[config.mk]
export PLATFORM = ihp-sg13g2
export DESIGN_NAME = ti_share_wrapper
export DESIGN_NICKNAME = d
export VERILOG_FILES = /design/src/rtl/ti_share_wrapper.sv
export SDC_FILE = /design/constraint.sdc
export NUM_CORES = 2
export LEC_CHECK = 0
export ABC_AREA = 0
export CAP_MARGIN = 20
export CORE_MARGIN = 20
export CORE_UTILIZATION = 33
export DETAILED_ROUTE_END_ITERATION = 10
export DONT_BUFFER_PORTS = 1
export GPL_TIMING_DRIVEN = 0
export PLACE_DENSITY_LB_ADDON = 0.15
export SETUP_SLACK_MARGIN = 0.4
export SLEW_MARGIN = 20
export SYNTH_ARGS = -nofsm -noshare
export SYNTH_HDL_FRONTEND = slang
export SYNTH_SLANG_ARGS = --single-unit
[constraint.sdc]
create_clock -name CLK -period 2.5 [get_ports CLK]
set_input_delay 0.25 -clock CLK [delete_from_list [all_inputs] [get_ports CLK]]
set_output_delay 0.25 -clock CLK [all_outputs]
set_load 0.01 [all_outputs]
[src/rtl/ti_share_wrapper.sv]
// Host-side wrapper for threshold-implementation Simon cores. It masks one {key, pt}
// block into NSHARE Boolean shares, runs the shared core, and XOR-recombines the result.
module ti_share_wrapper #(
    parameter int          BW      = 128,
    parameter int          KW      = 128,
    parameter int          NSHARE  = 2,
    parameter logic [31:0] SEED    = 32'h1357_9BDF,
    parameter int          TIMEOUT = 4096
) (
    input  logic                         CLK,
    input  logic                         RSTn,
    input  logic                         EN,
    input  logic                         Drdy,
    input  logic [BW+KW-1:0]             Din,
    output logic [BW-1:0]                Dout,
    output logic                         Dvld,
    output logic                         BSY,
    output logic                         Trig,
    output logic                         Err,
    output logic [NSHARE*(BW+KW)-1:0]    core_din,
    output logic                         core_drdy,
    input  logic [NSHARE*BW-1:0]         core_dout,
    input  logic                         core_dvld
);

    localparam int          SW       = BW + KW;
    localparam int          M        = (NSHARE - 1) * SW;
    localparam int          MASK_CYC = M / 32;
    localparam int          MCW      = $clog2(MASK_CYC + 1);
    localparam int          RCW      = $clog2(TIMEOUT + 1);
    localparam logic [31:0] POLY     = 32'h8020_0003;

    typedef enum logic [1:0] {IDLE, MASK, LAUNCH, RUN} state_t;

    state_t                  state;
    logic [MCW-1:0]          mask_cnt;
    logic [RCW-1:0]          run_cnt;
    logic [31:0]             lfsr;
    logic [SW-1:0]           data_reg;
    logic [M-1:0]            mask_sr;
    logic [NSHARE*SW-1:0]    shares;
    logic [BW-1:0]           recombined;
    logic                    accept;

    function automatic logic [31:0] lfsr_step(input logic [31:0] s);
        return (s >> 1) ^ (s[0] ? POLY : 32'h0);
    endfunction

    assign accept = (state == IDLE) && Drdy && EN;
    assign BSY    = (state != IDLE);

    // Share 0 absorbs the data; the random shares sit above it exactly as held in mask_sr.
    always_comb begin
        logic [SW-1:0] acc;
        acc = data_reg;
        for (int i = 1; i < NSHARE; i++) begin
            acc = acc ^ mask_sr[i*SW-1 -: SW];
        end
        shares = {mask_sr, acc};
    end

    always_comb begin
        recombined = '0;
        for (int i = 0; i < NSHARE; i++) begin
            recombined = recombined ^ core_dout[i*BW +: BW];
        end
    end

    // Captured block and mask shift register carry no reset; both are fully rewritten before use.
    always_ff @(posedge CLK) begin
        if (accept) begin
            data_reg <= Din;
        end
        if (state == MASK && EN) begin
            mask_sr <= (mask_sr << 32) | M'(lfsr);
        end
    end

    always_ff @(posedge CLK or negedge RSTn) begin
        if (!RSTn) begin
            state     <= IDLE;
            mask_cnt  <= '0;
            run_cnt   <= '0;
            lfsr      <= SEED;
            Dout      <= '0;
            Dvld      <= 1'b0;
            Trig      <= 1'b0;
            Err       <= 1'b0;
            core_din  <= '0;
            core_drdy <= 1'b0;
        end else begin
            Dvld      <= 1'b0;
            core_drdy <= 1'b0;
            case (state)
                IDLE: begin
                    if (accept) begin
                        Err      <= 1'b0;
                        mask_cnt <= MCW'(MASK_CYC - 1);
                        state    <= MASK;
                    end
                end
                MASK: begin
                    if (!EN) begin
                        state <= IDLE;
                    end else begin
                        lfsr <= lfsr_step(lfsr);
                        if (mask_cnt == '0) begin
                            state <= LAUNCH;
                        end else begin
                            mask_cnt <= mask_cnt - 1'b1;
                        end
                    end
                end
                LAUNCH: begin
                    if (!EN) begin
                        state <= IDLE;
                    end else begin
                        core_din  <= shares;
                        core_drdy <= 1'b1;
                        Trig      <= 1'b1;
                        run_cnt   <= '0;
                        state     <= RUN;
                    end
                end
                RUN: begin
                    // Abort outranks a result; a result outranks the timeout.
                    if (!EN) begin
                        Trig  <= 1'b0;
                        state <= IDLE;
                    end else if (core_dvld) begin
                        Dout  <= recombined;
                        Dvld  <= 1'b1;
                        Trig  <= 1'b0;
                        state <= IDLE;
                    end else if (run_cnt == RCW'(TIMEOUT - 1)) begin
                        Err   <= 1'b1;
                        Trig  <= 1'b0;
                        state <= IDLE;
                    end else begin
                        run_cnt <= run_cnt + 1'b1;
                    end
                end
                default: state <= IDLE;
            endcase
        end
    end

endmodule

==> summary.md <==
| Metric | Value |
|---|---|
| Peak supply drop | 0.0103 V |
| Vias in the first global route | approximately 33k |
| Compound-gate portion of the synthesized area | 0.0483 |
| Bufs on Longest Clock Path | 4 |
| GP Congestion | 0.584 |
| Largest net degree at the start of global routing | between 200 and 250 |
| Synth Flop Type | dfrbpq_1 |
| CTS H-tree lvls | 5 |
| CP Data Required Time | ~2800 ps |
| Max Fclk | 0.509 GHz |
| Worst setup EP type | flop |
| Synth area leader | dfrbpq_1 |
| Final Skew | 9.24 ps |
| WL Metal3 | ~140,000 um |
| WL final | ~280,000 um |
| Die width | ~560 um |
| Antenna violations before repair | 3 |
| Die Height | between 500 and 600 um |
| Fraction of layout cells with a size suffix above 1 | 0.0801 |
| Post-DRT Antenna Nets | 0 |
| WL Metal4 | 4370 um |
| RSZ-0062 raised after global routing | no |
| Failing checks | fanout limit |
| Area grow syn2layout | 26.3% |
| Status | complete, but fails checks |
| Post CTS Setup Buffer Count | 0 |
| Wire per inst | 56.0 um |
| Final hold slack | 7.93 ps |
| Clk Tree Root Cell | buf_16 |
| Via-to-Cell Ratio | 6.20 |
| Synth top area cells | dfrbpq_1 (67%), mux2_1 (16%), xnor2_1 (6.3%), o21ai_1 (4.3%), nand2_1 (3.3%) |
| Initial core utilization | 0.334 |
| Final setup TNS | 0 ps |
| Num rows | 136 |
| Net Switching | 15.0 mW |
| Critical path type | flop to flop |
| Cell Pwr Density | 593 nW/um2 |
| Core Footprint | 266,000 um2 |
| Die area | around 310,000 um2 |
| Tmin final | 1970 ps |
| Post-Synthesis Cells | 3,531 |
| Max_slew headroom | 0.755 |
| Clk network pwr share | 0.277 |
| Leak Pwr | around 11,000 nW |
| Flop pwr share | 0.620 |
| Total GRT Usage | 0.111 |
| Number of flip-flops in the largest register | between 500 and 600 |
| Residual DRC | 0 |
| N_diodes | 0 |
| Cell family with most CP delay | buffers and inverters |
| YS warnings | 1 |
| Fin. Hold Viols | 0 |
| Worst-margin pin slew | 615 ps |
| Clock sink count | 1,207 |
| WL Metal2 | between 100,000 and 150,000 um |
| Overflow after GRT | 0 |
| Crit start category | flop |
| Final setup viols | 0 |
| Max-fanout violation count | 1 |
| Largest family of logic cells by synthesized area | multiplexers |
| IO Port Bufs | 0 |
| Flip-flop and latch area | roughly 59,000 um2 |
| Slowest stage delay, CP | approximately 260 ps |
| Multi-input logic area | approximately 27,000 um2 |
| Total vias in the final route | between 30k and 40k |
| Sequential-to-total area share from yosys stat | 0.665 |
| Clk Latency, worst-skew pair | 430 ps |
| Clock transition at the registers of the reported paths | ~30 ps |
| CTS Buf Count | 200 |
| Iter 0 DRT Violations | around 1.6k |
| WP data arrival | roughly 2300 ps |
| Slew Viols, Final | 0 |
| First-pass GRT wire length | 360,000 um |
| Fin crit share | 0.786 |
| Mux share of post-synthesis cell area | 0.156 |
| Comb pwr share | 0.103 |
| Ports | 1,162 |
| Synth unique cells | 31 |
| Most numerous cell in the Yosys netlist | dfrbpq_1 |
| CP max FO | 8 |
| Fin nets | about 5.5k |
| Maxcap violations | 0 |
| # Taps | 0 |
| Buf+Inv Stages, Crit Path | 9 |
| Worst path most repeated cell | buf_1 |
| CTS tree | built |
| Sw Share | 0.226 |
| Simple-gate share of the synthesized area | 0.0410 |
| Post-detail-place hpwl | 220,000 um |
| Slowest stage cell, crit path | buf_1 |
| Fillers | ~15k |
| Synth Cell Area | 88,900 um2 |
| P_int | 51.5 mW |
| Yosys reg bits | roughly 1.2k |
| Worst Hold Class | primary input to asynchronous set/reset pin |
| XOR/XNOR Fraction of Synth Area | 0.0632 |
| Crit path cell chain | buf_4 -> buf_1 -> nand3b_1 -> buf_1 -> buf_4 -> buf_1 -> buf_2 -> buf_1 -> buf_2 -> buf_1 -> o21ai_1 |
| Post-synth top area share | 0.665 |
| Syn avg cell area | between 20 and 30 um2 |
| TritonRoute pass-1 iters | 4 |
| Commonest cells post-synth | dfrbpq_1 (1,207), mux2_1 (762), o21ai_1 (417), nand2_1 (409), xnor2_1 (385) |
==> cells in the final DEF, fill, tap and decap left out, types with 4 or more instances in the layout <==
cell type      synthesis  routed
a21o_1                16      16
a21oi_1               19      19
a221oi_1               4       4
a22oi_1                6       6
and2_1                 6       6
buf_1                 43     273
buf_16                 0     209
buf_2                113     128
buf_4                 36      40
buf_8                 18      21
dfrbpq_1            1207    1207
dlygate4sd3_1          0     505
inv_1                 18      19
mux2_1               762     762
nand2_1              409     409
nand3_1                9       9
nand4_1                5       5
nor2_1                30      30
nor3_1                 5       5
o21ai_1              417     417
tiehi                  1     512
xnor2_1              385     385
==> layer usage <==
layer,part of all wire,global-route usage,up-vias
Metal1,-,-,15500
Metal2,0.49,0.248,15000
Metal3,0.49,0.197,504
Metal4,0.016,0.000883,34
Metal5,0.0043,0.00147,-
==> stage by stage <==
stage	cell area, um2	utilization	cells	power, mW	setup slack (ps)
5_1_grt	112000	0.421	5009	69.0	400
3_3_place_gp	92600	0.348	4042	47.7	-474
4_1_cts	112000	0.419	4930	67.0	400
3_5_place_dp	93900	0.352	4215	48.0	-82.8
2_1_floorplan	92600	-	4042	43.1	1340
6_report	112000	0.421	5009	66.6	534
==> power by group through the flow <==
| stage | combinational, mW | sequential (mW) | clock [mW] |
|---|---|---|---|
| floorplan | 5.14 | 38.0 | 0 |
| global placement | 5.78 | 41.9 | 0 |
| detailed placement | 6.11 | 41.8 | 0 |
| CTS | 6.77 | 41.7 | 18.5 |
| global route | 7.58 | 42.2 | 19.2 |
| finish | 6.86 | 41.3 | 18.4 |
==> worst paths after layout <==
path | depth (start not counted) | from | slack [ps] | to
worst max register to register | 11 | state[1] | 530 | mask_sr[9]
max in group asynchronous | 6 | RSTn | 1090 | Dout[67]
worst max-delay path | 11 | state[1] | 530 | mask_sr[9]
worst min register to register | 2 | run_cnt[12] | 290 | run_cnt[12]
min in group CLK | 2 | core_dout[227] | 100 | Dout[99]
worst min-delay path | 0 | RSTn | 8 | core_din[314]
==> worst register-to-register path, stage delays in order (launching register included) <==
cell      delay, ps
dfrbpq_1        170
buf_4            80
buf_1           150
nand3b_1        110
buf_1            80
buf_4            90
buf_1           220
buf_2           170
buf_1           260
buf_2           180
buf_1           230
o21ai_1         100
==> logic make-up (layout without fill, tap and decap cells) <==
kind of cell,after synthesis,in the layout
AOI/OAI and AO/OA,463,463
xor gates and xnor gates,387,387
buffers and inverters,228,1195
DFF,1207,1207
muxes,762,762
other,1,512
and+or+nand+nor,483,483
==> cell type report <==
class                           instances  share of cell area
Buffer                                210              0.0205
Clock buffer                          209              0.0844
Clock inverter                          1           0.0000485
Inverter                               18            0.000873
Multi-Input combinational cell       2095               0.244
Sequential cell                      1207               0.527
Tie cell                              512              0.0331
Timing Repair Buffer                  757              0.0905
==> repair_timing <==
action | in CTS | in global routing
hold buffers | 505 | 0
pin swaps | 0 | 0
hold endpoints to repair | 385 | 0
endpoints found under the setup margin | 157 | 171
resized for setup | 11 | 15
gates cloned | 0 | 0
Power figures use the tool's default switching activity.
